[src/rtl/mac_scheduler.sv]
// Round-robin scheduler sharing one multi-cycle signed multiplier between two
// requesters, with a per-requester accumulator and a valid/ready response.
module mac_scheduler #(
  parameter int WIDTH   = 8,
  parameter int ACC_W   = 24,
  parameter int TIMEOUT = 32
) (
  input  logic               clk,
  input  logic               rst,
  input  logic [1:0]         req_valid,
  output logic [1:0]         req_ready,
  input  logic [WIDTH-1:0]   req_w0,
  input  logic [WIDTH-1:0]   req_x0,
  input  logic [WIDTH-1:0]   req_w1,
  input  logic [WIDTH-1:0]   req_x1,
  input  logic [1:0]         req_clr,
  output logic               mul_start,
  output logic [WIDTH-1:0]   mul_w,
  output logic [WIDTH-1:0]   mul_x,
  input  logic               mul_done,
  input  logic [2*WIDTH-1:0] mul_p,
  output logic               resp_valid,
  input  logic               resp_ready,
  output logic               resp_id,
  output logic [ACC_W-1:0]   resp_acc,
  output logic               resp_err,
  output logic [1:0]         acc_ovf
);

  localparam int CW = ($clog2(TIMEOUT) > 0) ? $clog2(TIMEOUT) : 1;

  typedef enum logic [2:0] {
    S_IDLE,
    S_ISSUE,
    S_WAIT,
    S_ACCUM,
    S_RESP
  } state_t;

  state_t               r_state;
  logic                 r_pri;
  logic                 r_id;
  logic                 r_clr;
  logic [CW-1:0]        r_cnt;
  logic [2*WIDTH-1:0]   r_prod;
  logic [ACC_W-1:0]     r_acc [2];

  logic                 w_gnt_id;
  logic                 w_hs;
  logic [ACC_W-1:0]     w_base;
  logic [ACC_W:0]       w_sum;
  logic                 w_ovf;

  // r_pri holds the requester favoured on a tie (the one not served last).
  always_comb begin
    w_gnt_id  = (req_valid == 2'b11) ? r_pri : req_valid[1];
    req_ready = 2'b00;
    if (r_state == S_IDLE && (|req_valid) && !rst)
      req_ready = w_gnt_id ? 2'b10 : 2'b01;
    w_hs = |(req_valid & req_ready);
  end

  always_comb begin
    w_base = r_clr ? '0 : r_acc[r_id];
    w_sum  = {w_base[ACC_W-1], w_base}
           + {{(ACC_W+1-2*WIDTH){r_prod[2*WIDTH-1]}}, r_prod};
    w_ovf  = w_sum[ACC_W] ^ w_sum[ACC_W-1];
  end

  always_ff @(posedge clk or posedge rst) begin
    if (rst) begin
      r_state    <= S_IDLE;
      r_pri      <= 1'b0;
      r_id       <= 1'b0;
      r_clr      <= 1'b0;
      r_cnt      <= '0;
      r_prod     <= '0;
      r_acc[0]   <= '0;
      r_acc[1]   <= '0;
      mul_start  <= 1'b0;
      mul_w      <= '0;
      mul_x      <= '0;
      resp_valid <= 1'b0;
      resp_id    <= 1'b0;
      resp_acc   <= '0;
      resp_err   <= 1'b0;
      acc_ovf    <= '0;
    end else begin
      case (r_state)
        S_IDLE: begin
          if (w_hs) begin
            r_id      <= w_gnt_id;
            mul_w     <= w_gnt_id ? req_w1 : req_w0;
            mul_x     <= w_gnt_id ? req_x1 : req_x0;
            r_clr     <= req_clr[w_gnt_id];
            mul_start <= 1'b1;
            r_state   <= S_ISSUE;
          end
        end
        S_ISSUE: begin
          mul_start <= 1'b0;
          r_cnt     <= '0;
          r_state   <= S_WAIT;
        end
        S_WAIT: begin
          if (mul_done) begin
            r_prod  <= mul_p;
            r_state <= S_ACCUM;
          end else if (r_cnt == CW'(TIMEOUT-1)) begin
            resp_valid <= 1'b1;
            resp_err   <= 1'b1;
            resp_id    <= r_id;
            resp_acc   <= r_acc[r_id];
            r_state    <= S_RESP;
          end else begin
            r_cnt <= r_cnt + 1'b1;
          end
        end
        S_ACCUM: begin
          r_acc[r_id]   <= w_sum[ACC_W-1:0];
          acc_ovf[r_id] <= (r_clr ? 1'b0 : acc_ovf[r_id]) | w_ovf;
          resp_valid    <= 1'b1;
          resp_err      <= 1'b0;
          resp_id       <= r_id;
          resp_acc      <= w_sum[ACC_W-1:0];
          r_state       <= S_RESP;
        end
        S_RESP: begin
          if (resp_ready) begin
            resp_valid <= 1'b0;
            r_pri      <= ~resp_id;
            r_state    <= S_IDLE;
          end
        end
        default: r_state <= S_IDLE;
      endcase
    end
  end

endmodule

[config.mk]
export PLATFORM = asap7
export DESIGN_NAME = mac_scheduler
export DESIGN_NICKNAME = d
export VERILOG_FILES = /design/src/rtl/mac_scheduler.sv
export SDC_FILE = /design/constraint.sdc
export NUM_CORES = 1
export LEC_CHECK = 0
export ABC_AREA = 1
export BUFFER_PORTS_ARGS = -buffer_cell BUFx2_ASAP7_75t_R
export CORE_MARGIN = 1.2
export CORE_UTILIZATION = 33
export CORNER = TC
export CTS_CLUSTER_SIZE = 10
export DETAILED_ROUTE_END_ITERATION = 10
export GPL_ROUTABILITY_DRIVEN = 0
export PLACE_DENSITY = 0.63
export SLEW_MARGIN = 25
export SYNTH_ARGS = -nofsm -noshare
export SYNTH_HDL_FRONTEND = slang
export SYNTH_SLANG_ARGS = --single-unit
[constraint.sdc]
# times in ps, capacitances in fF
create_clock -name clk -period 1865 [get_ports clk]
set_input_delay 373 -clock clk [delete_from_list [all_inputs] [get_ports clk]]
set_output_delay 373 -clock clk [all_outputs]
set_load 3 [all_outputs]
Yosys cells after proc, flatten, opt, wreduce, memory -nomap -nowiden
Cells that the tools add are included.
- flip-flop bits (word level): 121
- reductions and logical operators: 20
- multiplexer cells: 41
- $lt $le $gt $ge: 5
- add/subtract/negate cells: 2
- eq/ne operators: 12
- bitwise logic cells: 5
- operator list (kind ; number):
    24-bit two-way mux ; 7
    48-bit bitwise mux ; 1
    24-bit case mux with 2 select lines ; 1
    24-bit by 16-bit adder with 25-bit output ; 1
    24-bit demux with 1-bit select ; 1
    8-bit two-way mux ; 2
    3-bit case mux with 5 select lines ; 1
    1-bit two-way mux ; 13
    3-bit two-way mux ; 4
    5-bit two-way mux ; 2
    2-bit != test (second input constant) ; 5
    5-bit case mux with 2 select lines ; 1
    3-bit AND reduction ; 3
    2-bit AND reduction ; 4
    3-bit by 2-bit equality test with 1-bit output (second input constant) ; 2
    1-bit case mux with 2 select lines ; 3
    2-bit nonzero test ; 3
    5-bit by 1-bit adder with 5-bit output (second input constant) ; 1
    5-bit equality test (second input constant) ; 1
    1-bit logical AND ; 4
    1-bit by 2-bit < comparator with 1-bit output (second input constant) ; 2
    2-bit two-way mux ; 2
    4-bit AND reduction ; 1
    2-bit OR reduction ; 2
    18 further kinds ; 18

Depth between registers and ports, before layout
Gate-level depths: netlist of run 1.
- depth in word-level cells: 9
- gate-level depth with buffers: 17
- depth with buffers taken out: 16

Worst setup path after synthesis of run 1
Ideal clock, no wire load.
- kind: input -> output
- from: input port rst
- to: output port req_ready[0]
- slack: 537.0 ps
- arrival: 955.0 ps
- cell stages on the path: 6
- cell sequence: INVx1 > OAI21x1 > NOR2x1 > BUFx2 > AND2x2 > BUFx2
- cells in the longest elaborated chain, start to end: 3
- RTL lines (item ; line ; text):
    from (decl) ; 9 ; input logic rst,
    1-bit logical NOT (no source line) ; - ;
    1-bit logical AND ; 58 ; if (r_state == S_IDLE && (|req_valid) && !rst)
    2-bit two-way mux ; 58 ;
    to (decl) ; 11 ; output logic [1:0] req_ready,
No other way between the ends.

Final worst setup path of run 1
- from: input port rst
- to: output port req_ready[1]
The elaborated chain is that of the path after synthesis.

==> reports/metrics.cfg, run 1 <==
[worst_setup_path]
cp.arrival_ps = 740
crit_required_ps = 1492
regToRegEndpoint = resp_acc[15]$_DFFE_PP0P_
start_kind = primary input
rrSetupSlack_ps = 1285
r2r_cells = 9
cp_cell_sequence = BUFx2 -> INVx3 -> OAI21x1 -> NOR2x1 -> INVx1 -> NOR2x1 -> BUFx2
worst-path-max-fanout = 40
cp-end-kind = output port
rr_startpoint = r_state[0]$_DFFE_PP0P_
cp_num_buf_inv = 4
cp_top_family = simple AND/OR/NAND/NOR gates
worst_path_max_delay_cell = NOR2x1
max_stage_delay_ps = 98
path_class = in2out

[pwr]
power_density_nw_per_um2 = 4524
p_leak_nw = 97.08
peakVddDrop_uv = 1101

[routing]
ant_nets = 0
wl_mm = 2.914
drc = 0
wl_per_cell_um = 2.104
dr.first_iter.drc_count = 172
vias = 9165
drt_first_pass_iters = 4
viasPerCell = 6.617

[timing]
fin_crit_ps = 1113
max_slew_margin = 0.3642
finalHoldViolCount = 0
fmax_mhz = 898.6
skew_ps = 8.309
final.period_utilization = 0.5967
tns_ps = 0
tightest_slew_ps = 203.5
grt_setup_unrepaired = no
setup_viol = 0
slew_violations = 0

[logic_synthesis]
synth_fa_ha_area_frac = 0.001585
synth_area_leaders = DFFASRHQNx1, NOR2x1, OAI21x1
ys_top_cells_by_count = INVx1, NOR2x1, DFFASRHQNx1
netlist_area_um2 = 128.8
synth_cell_types = 35
synth.top_cell.area_share = 0.3562
syn-instance-count = 1019
synth_top_cell_by_area = DFFASRHQNx1
synth-simple-area-share = 0.2410
yosys.area_share.xor_xnor = 0.05877
syn-mean-instance-area_um2 = 0.1264
yosysMostFrequentCell = INVx1
synthFlopType = DFFASRHQNx1
async_flop_share = 1.000
synth_comb_area_leader = compound AO/OA/AOI/OAI gates
synth_compound_area_frac = 0.2535
synth_seq_area_share = 0.3562
ys.warnings.count = 1
synth-seq-cells = 121

[final_layout]
finalCoreUtilization = 0.3860
fillCellCount = 1947
drive_gt1_frac = 0.2015
nNetsFinal = 1286
num_antenna_cells = 0
finalNonFillerCells = 1385
synthToLayoutAreaGrowth_pct = 14.87

[placement]
dp_hpwl_mm = 2.172
dp_cells = 1354
io_buffers = 103

[flow_run]
drv_cap = 0

[global_route]
grt_pass1_wl_mm = 4.607
grt_pass1_vias = 8711
grt_use_total = 0.07410
grt_max_degree = 44
overflow = 0

[clocking]
cts.sinks = 121
cts_buffers = 17
h-tree-depth = 4
clkLatencyLatePin_ps = 88
path_clk_slew_ps = 17
cts_resized = 0
hold_buffers = 0
root_buffer = BUFx4
cts_tree = built
postCtsSetupRepairBufs = 0
clk_path_buf_depth = 2

[worst_hold_path]
hp-start = resp_acc[5]$_DFFE_PP0P_
min_path_type = reg2reg
min_path_cells = 1
hold_end = resp_acc[5]$_DFFE_PP0P_

[floorplanning]
dieArea_um2 = 490.7
die_w_um = 22.15
placementRows = 72
die_h_um = 22.15
initial_utilization = 0.3360
io_pins = 104
core-area_um2 = 383.2

[status]
status = completed

-- cells in the final DEF (no fill, tap or decap), types with 9 or more instances in the layout --
cell	instances
OAI21x1	80
NAND2x1	100
TIEHIx1	121
AOI21x1	76
AO21x1	106
XOR2x2	44
DFFASRHQNx1	121
OR3x1	9
BUFx2	103
AO221x1	17
AND2x2	25
NOR2x1	165
INVx1	167
BUFx10	17
OA21x2	11
AND3x1	12
-- stage by stage --
step	hold WS (ps)	area [um^2]	setup slack [ps]	total power [mW]
final	56.46	147.9	752.1	0.6690
after CTS	56.90	147.9	753.9	0.6725
after detailed placement	57.21	142.6	756.1	0.5871
after floorplan	54.75	134.0	537.0	0.5352
after global placement	56.98	142.6	755.7	0.5849
after global routing	59.04	147.9	724.8	0.6979
-- registers in the layout, indices dropped and copies added (netlist names) --
register	cells
r_pri	1
resp_err	1
resp_acc	24
mul_x	8
resp_id	1
resp_valid	1
r_prod	16
r_acc	48
r_state	3
mul_start	1
r_clr	1
acc_ovf	2
r_id	1
r_cnt	5
mul_w	8
-- per-layer routing --
metal | GRT usage | wire length [um]
M2 | 0.1717 | 1158
M3 | 0.1533 | 1460
M4 | 0.02016 | 224
M5 | 0.01482 | 69
M6 | 0 | 0
M7 | 0 | 0
-- how the worst max path moves through the flow --
| stage | startpoint | to | cells past startpoint |
|---|---|---|---|
| final | rst | req_ready[1] | 7 |
| after CTS | rst | req_ready[1] | 7 |
| after global placement | rst | req_ready[1] | 7 |
| after global routing | rst | req_ready[1] | 7 |
| after floorplan | rst | req_ready[0] | 6 |
| after detailed placement | rst | req_ready[1] | 7 |
-- kinds of logic (layout without fill, tap and decap cells) --
kind of cell / count (synthesis) / in the layout
other cells: 1 / 121
buf+inv: 211 / 313
fa+ha+maj: 1 / 1
simple gates: 336 / 336
flops: 121 / 121
xor+xnor: 47 / 47
compound gates: 302 / 302
-- report_power, final --
group          switching [mW]  internal, mW  total, mW
clock                  0.0364        0.0483     0.0847
combinational           0.262         0.166      0.428
sequential             0.0315         0.124      0.156
total                   0.330         0.339      0.669
-- worst reg2reg max path: stages (launching register included) --
cell	delay, ps
DFFASRHQNx1	68
INVx1	25
AND3x1	29
BUFx3	57
AO21x1	84
AND2x2	97
INVx1	113
AO21x1	47
AO21x1	26
OAI21x1	9
-- cell type report --
cell class | instances | area [um^2] | share of cell area
clock buffer | 21 | 4.097 | 0.02770
clock inverter | 10 | 1.239 | 0.008379
inverter | 172 | 7.640 | 0.05166
multi-input combinational | 686 | 71.44 | 0.4830
sequential | 121 | 45.87 | 0.3101
tap | 144 | 4.199 | 0.02839
tie | 121 | 5.293 | 0.03578
timing repair buffer | 110 | 8.121 | 0.05491
Note: power is estimated with default switching activity, not from simulation.
==> run 2: changes to the inputs <==
- PLACE_DENSITY: 0.63 -> 0.64
- clock period: 1865 -> 930 ps (I/O delays scaled with it)
==> run 2 against run 1 <==
Effect of this change:
- core utilization up 0.084 points
- die area unchanged
- register-to-register slack worse by 930 ps
- critical endpoint unchanged
- worst setup slack worse by 480 ps
- final area up 0.22%
- global-route usage down 0.064 points
- critical path depth up 1
- routed wire length up 0.93%
- via count up 1.1%
- largest power group unchanged
- worst hold slack better by 0.25 ps
- sequential power up 99%
==> reports/metrics.cfg, run 2 (synthesis results as in run 1) <==
[final_layout]
drive_gt1_frac = 0.2021  ; +0.0006430
reg_top3 = r_acc: 48 flops, resp_acc: 24 flops, r_prod: 16 flops
largest_reg_flops = 48  ; unchanged
num_antenna_cells = 0  ; unchanged
layout_common_cells = INVx1, NOR2x1, DFFASRHQNx1, TIEHIx1, AO21x1
final_common_cell = INVx1
synthToLayoutAreaGrowth_pct = 15.12
finalCoreUtilization = 0.3868  ; +0.0008370
stdcell_area_um2 = 148.2  ; +0.22%
nNetsFinal = 1286  ; unchanged
regMostFlops = r_acc

[flow_run]
drv_cap = 0  ; unchanged

[floorplanning]
die_w_um = 22.15  ; unchanged
placementRows = 72  ; unchanged
initial_utilization = 0.3360  ; unchanged
core-area_um2 = 383.2  ; unchanged
io_pins = 104  ; unchanged
die_h_um = 22.15  ; unchanged
dieArea_um2 = 490.7  ; unchanged

[timing]
tns_ps = 0  ; unchanged
finalHoldViolCount = 0  ; unchanged
skew_ps = 6.696  ; -1.614 ps
final.period_utilization = 0.7089
tightest_slew_ps = 215.1  ; +11.66 ps
fmax_mhz = 1517
slew_violations = 0  ; unchanged
grt_setup_unrepaired = no
max_slew_margin = 0.3277  ; -0.03644
setup_viol = 0  ; unchanged
fin_crit_ps = 659.3

[routing]
vias = 9268  ; +1.1%
ant_nets = 0  ; unchanged
drt_first_pass_iters = 4  ; unchanged
wl_per_cell_um = 2.122  ; +0.85%
wl_mm = 2.941  ; +0.93%
dr.first_iter.drc_count = 155  ; -9.9%
drc = 0  ; unchanged
viasPerCell = 6.687  ; +1.1%

[worst_setup_path]
cp.arrival_ps = 473  ; -267 ps
worst_path_max_delay_cell = NOR2x1
max_stage_delay_ps = 59  ; -39 ps
worst-path-max-fanout = 27  ; -33%
cp_cell_sequence = BUFx2 -> INVx3 -> OAI21x1 -> NOR2x1 -> BUFx3 -> INVx1 -> NOR2x1 -> BUFx2
start_kind = primary input
path_class = in2out
crit_required_ps = 744  ; -748 ps
cp-end-kind = output port

[status]
status = completed

[global_route]
grt_pass1_wl_mm = 4.517  ; -2.0%
grt_pass1_vias = 8489  ; -2.5%
overflow = 0  ; unchanged
grt_use_total = 0.07347  ; -0.0006390
grt_max_degree = 97  ; +120%

[clocking]
hold_buffers = 0  ; unchanged
root_buffer = BUFx4
cts_buffers = 17  ; unchanged
cts.sinks = 121  ; unchanged
clkLatencyLatePin_ps = 86  ; about the same
postCtsSetupRepairBufs = 0  ; unchanged
h-tree-depth = 4  ; unchanged
cts_resized = 0  ; unchanged
path_clk_slew_ps = 16  ; about the same
clk_path_buf_depth = 2  ; unchanged
cts_tree = built

[placement]
dp_hpwl_mm = 2.213  ; +1.9%
dpl_cell_area_um2 = 142.6  ; about the same
io_buffers = 103  ; unchanged

[pwr]
peakVddDrop_uv = 2258  ; +110%
p_leak_nw = 97.27  ; +0.19%
power_density_nw_per_um2 = 9103  ; +100%

[worst_hold_path]
min_path_type = reg2reg

[run 2: worst paths after layout]
kind | from | endpoint | slack (ps) | cells after the start
worst min-delay path | resp_acc[14]$_DFFE_PP0P_ | resp_acc[14]$_DFFE_PP0P_ | 57 | 1
max in group asynchronous | rst | resp_acc[7]$_DFFE_PP0P_ | 666 | 3
worst max-delay path | rst | req_ready[1] | 271 | 8
min in group asynchronous | rst | resp_err$_DFFE_PP0P_ | 119 | 2
worst max register to register | r_id$_DFFE_PP0P_ | acc_ovf[1]$_DFFE_PP0P_ | 357 | 17
worst min register to register | resp_acc[14]$_DFFE_PP0P_ | resp_acc[14]$_DFFE_PP0P_ | 57 | 1
[run 2: cell type report]
cell class | count | area, um^2
Clock buffer | 18 | 3.543
Clock inverter | 14 | 2.056
Fill cell | 1899 | 234.9
Inverter | 172 | 7.640
Multi-Input combinational cell | 686 | 71.44
Sequential cell | 121 | 45.87
Tap cell | 144 | 4.199
Tie cell | 121 | 5.293
Timing Repair Buffer | 110 | 8.179
[run 2: layer usage]
metal,global-route usage,share of wire,wire length (um),up-vias
M2,0.1698,0.39,1151,5141
M4,0.02080,0.083,244,88
M5,0.01672,0.030,88,2
M3,0.1503,0.50,1456,513
M1,-,-,-,3524
M7,0,0,0,-
M6,0,0,0,0
[run 2: stage by stage]
stage / setup slack [ps] / instances / hold WS, ps / total power, mW
4_1_cts: 266.2 / 1386 / 57.42 / 1.354
3_5_place_dp: 267.0 / 1354 / 57.91 / 1.182
5_1_grt: 251.2 / 1386 / 59.13 / 1.403
2_1_floorplan: 188.3 / 1139 / 54.75 / 1.073
6_report: 270.7 / 1386 / 56.71 / 1.349
3_3_place_gp: 264.3 / 1354 / 56.94 / 1.177
[run 2: critical path: cells and delay by family]
family / cells / cell delay (ps)
compound gates: 1 / 32
buf+inv: 5 / 164
simple gates: 2 / 76
[run 2: report_power, final]
part           internal, mW  switching [mW]
Combinational         0.333           0.533
Sequential            0.249          0.0618
Clock                0.0894          0.0823
Total                 0.672           0.678
==> run 3: changes to the inputs <==
- ABC_AREA: 1 -> 0
- PLACE_DENSITY: 0.64 -> 0.65
- clock period: 930 -> 540 ps (I/O delays scaled with it)
==> run 3 against run 2 <==
Effect of this change:
- area after synthesis is 12% lower
- clock-buffer cell count grew 5
- final area shrank 10%
- power grew 62%
- critical path type is now reg2reg
- global-route usage down 0.42 points
- cell count shrank 14%
- worst setup slack worse by 240 ps
- die area fell by 11%
==> reports/metrics.cfg, run 3 <==
[pwr]
netSwitchingPower_mw = 0.9023  ; +33%
pwr-share-seq = 0.251  ; +0.020
p_comb_frac = 0.619  ; -0.023
p_int_mw = 1.288  ; +92%
sw_frac_of_total = 0.4119  ; -0.09020
peakVddDrop_uv = 3655  ; +62%
p_leak_nw = 92.59  ; -4.8%
power.share.clock = 0.130  ; +0.003
finalPower_mw = 2.190  ; +62%
power_density_nw_per_um2 = 16480  ; +81%

[routing]
viasPerCell = 6.782  ; +1.4%
wl_per_cell_um = 2.068  ; -2.5%
drt_first_pass_iters = 3  ; -1
vias = 8125  ; -12%
drc = 0  ; unchanged
wl_mm = 2.478  ; -16%
ant_nets = 0  ; unchanged
dr.first_iter.drc_count = 178  ; +15%

[worst_setup_path]
crit_required_ps = 603  ; -141 ps
worst-path-max-fanout = 59  ; +120%
path_class = reg2reg
cp_cell_sequence = BUFx6f -> NAND2x1 -> OA211x2 -> XNOR2x2 -> AND2x2 -> AND3x1 -> OA211x2 -> OR3x1 -> XOR2x2 -> AO21x1 -> OA21x2
cp-end-kind = register
cp.arrival_ps = 574  ; +101 ps
worst_path_max_delay_cell = DFFASRHQNx1
start_kind = register
max_stage_delay_ps = 74  ; +15 ps
cpMostUsedCell = OA211x2

[logic_synthesis]
syn-mean-instance-area_um2 = 0.1357  ; +7.4%
synthFlopType = DFFASRHQNx1
synth_top_cell_by_area = DFFASRHQNx1
synth_area_leaders = DFFASRHQNx1, AO21x1, OA21x2
ys.warnings.count = 1  ; unchanged
synth_cell_types = 39  ; +11%
ys_top_cells_by_count = DFFASRHQNx1, INVx1, AO21x1
syn-instance-count = 836  ; -18%
yosysMostFrequentCell = DFFASRHQNx1
synth.top_cell.area_share = 0.4043  ; +0.04807
async_flop_share = 1.000  ; unchanged
synth-seq-cells = 121  ; unchanged
netlist_area_um2 = 113.4  ; -12%
synth_seq_area_share = 0.4043  ; +0.04807

[placement]
pre_cts_slack_ps = 63.80  ; -203.2 ps
io_buffers = 103  ; unchanged
dp_hpwl_mm = 1.833  ; -17%

[final_layout]
multi_input_area_um2 = 58.79  ; -18%
largest_reg_flops = 48  ; unchanged
regMostFlops = r_acc
synthToLayoutAreaGrowth_pct = 17.16
reg_top3 = r_acc: 48 flops, resp_acc: 24 flops, r_prod: 16 flops
fillCellCount = 1675  ; -12%
nNetsFinal = 1106  ; -14%
num_antenna_cells = 0  ; unchanged
drive_gt1_frac = 0.3795  ; +0.1774
layout_common_cells = DFFASRHQNx1, TIEHIx1, INVx1
finalCoreUtilization = 0.3920  ; +0.005151
seq_area_um2 = 45.87  ; unchanged

[timing]
tightest_slew_ps = 220.3  ; +5.219 ps
hold_ws_ps = 19.26  ; -37.45 ps
finalHoldViolCount = 0  ; unchanged
setup_viol = 0  ; unchanged
skew_ps = 11.45  ; +4.753 ps
final.period_utilization = 0.9469
grt_setup_unrepaired = no
slew_violations = 0  ; unchanged
fin_crit_ps = 511.3
max_slew_margin = 0.3114  ; -0.01631
tns_ps = 0  ; unchanged
fmax_mhz = 1956
setup_slack_ps = 28.69  ; -242.0 ps

[global_route]
grt_pass1_wl_mm = 3.891  ; -14%
grt_pass1_vias = 7394  ; -13%
overflow = 0  ; unchanged
grt_max_degree = 67  ; -31%
grt_use_total = 0.06924  ; -0.004229

[floorplanning]
die_w_um = 20.94  ; -5.5%
dieArea_um2 = 438.5  ; -11%
placementRows = 68  ; -5.6%
io_pins = 104  ; unchanged
initial_utilization = 0.3346  ; -0.001455
die_h_um = 20.94  ; -5.5%
core-area_um2 = 339.1  ; -12%

[clocking]
root_buffer = BUFx4
clkLatencyLatePin_ps = 90  ; +3 ps
postCtsSetupRepairBufs = 0  ; unchanged
hold_buffers = 0  ; unchanged
path_clk_slew_ps = 15  ; about the same
cts_tree = built
h-tree-depth = 4  ; unchanged
cts_buffers = 17  ; unchanged
cts_resized = 0  ; unchanged
cts.sinks = 121  ; unchanged
clk_path_buf_depth = 2  ; unchanged

[status]
status = completed

[worst_hold_path]
min_path_type = in2async

[flow_run]
drv_cap = 0  ; unchanged

[run 3: routing by layer]
| metal | vias to the layer above | track usage | wire (um) |
|---|---|---|---|
| M7 | - | 0 | 0 |
| M6 | 0 | 0 | 0 |
| M5 | 0 | 0.01276 | 36 |
| M4 | 45 | 0.03119 | 287 |
| M3 | 426 | 0.1303 | 1138 |
| M2 | 4575 | 0.1655 | 1016 |
| M1 | 3079 | - | - |
[run 3: stage by stage]
stage | area (um^2) | cells
floorplan | 118.7 | 956
global placement | 127.9 | 1166
detailed placement | 127.9 | 1166
CTS | 132.9 | 1198
global route | 132.9 | 1198
finish | 132.9 | 1198
[run 3: path summary, 6_finish.rpt]
check | start | end | cells past startpoint | slack (ps)
hold reg to reg | resp_acc[23]$_DFFE_PP0P_ | resp_acc[23]$_DFFE_PP0P_ | 1 | 56
hold / removal | rst | mul_x[7]$_DFFE_PP0P_ | 2 | 19
min in group clk | mul_p[1] | r_prod[1]$_DFFE_PP0P_ | 3 | 40
max in group asynchronous | rst | r_acc[22]$_DFFE_PP0P_ | 3 | 383
setup reg to reg | r_id$_DFFE_PP0P_ | resp_acc[19]$_DFFE_PP0P_ | 11 | 29
setup / recovery | r_id$_DFFE_PP0P_ | resp_acc[19]$_DFFE_PP0P_ | 11 | 29
[run 3: kinds of logic after synthesis]
logic type                 count (synthesis)  share of synthesized area
AOI/OAI and AO/OA                        294                     0.2759
xor gates and xnor gates                  44                    0.06310
adders and majority gates                  7                   0.008739
buffers and inverters                    157                    0.07711
DFF                                      121                     0.4043
other                                      1                  0.0003856
and+or+nand+nor                          212                     0.1704
[run 3: cell type report]
cell class / count / share of cell area
multi-input combinational: 557 / 0.4423
sequential: 121 / 0.3451
timing repair buffer: 117 / 0.06746
tie: 121 / 0.03982
inverter: 114 / 0.03774
clock buffer: 23 / 0.03192
tap: 136 / 0.02984
clock inverter: 9 / 0.005814
[run 3: power groups by stage]
stage	clock, mW	sequential (mW)	combinational, mW
floorplan	0	0.536	1.20
global placement	0	0.555	1.35
detailed placement	0	0.556	1.35
CTS	0.287	0.551	1.36
global route	0.296	0.559	1.42
finish	0.284	0.550	1.36
[run 3: critical path: cells and delay by family, from the launching register on]
family                 cells  cell delay [ps]
buffers and inverters      1               41
XOR/XNOR                   2               81
AO/OA/AOI/OAI              4              117
AND/OR/NAND/NOR            4              122
flip-flops                 1               74
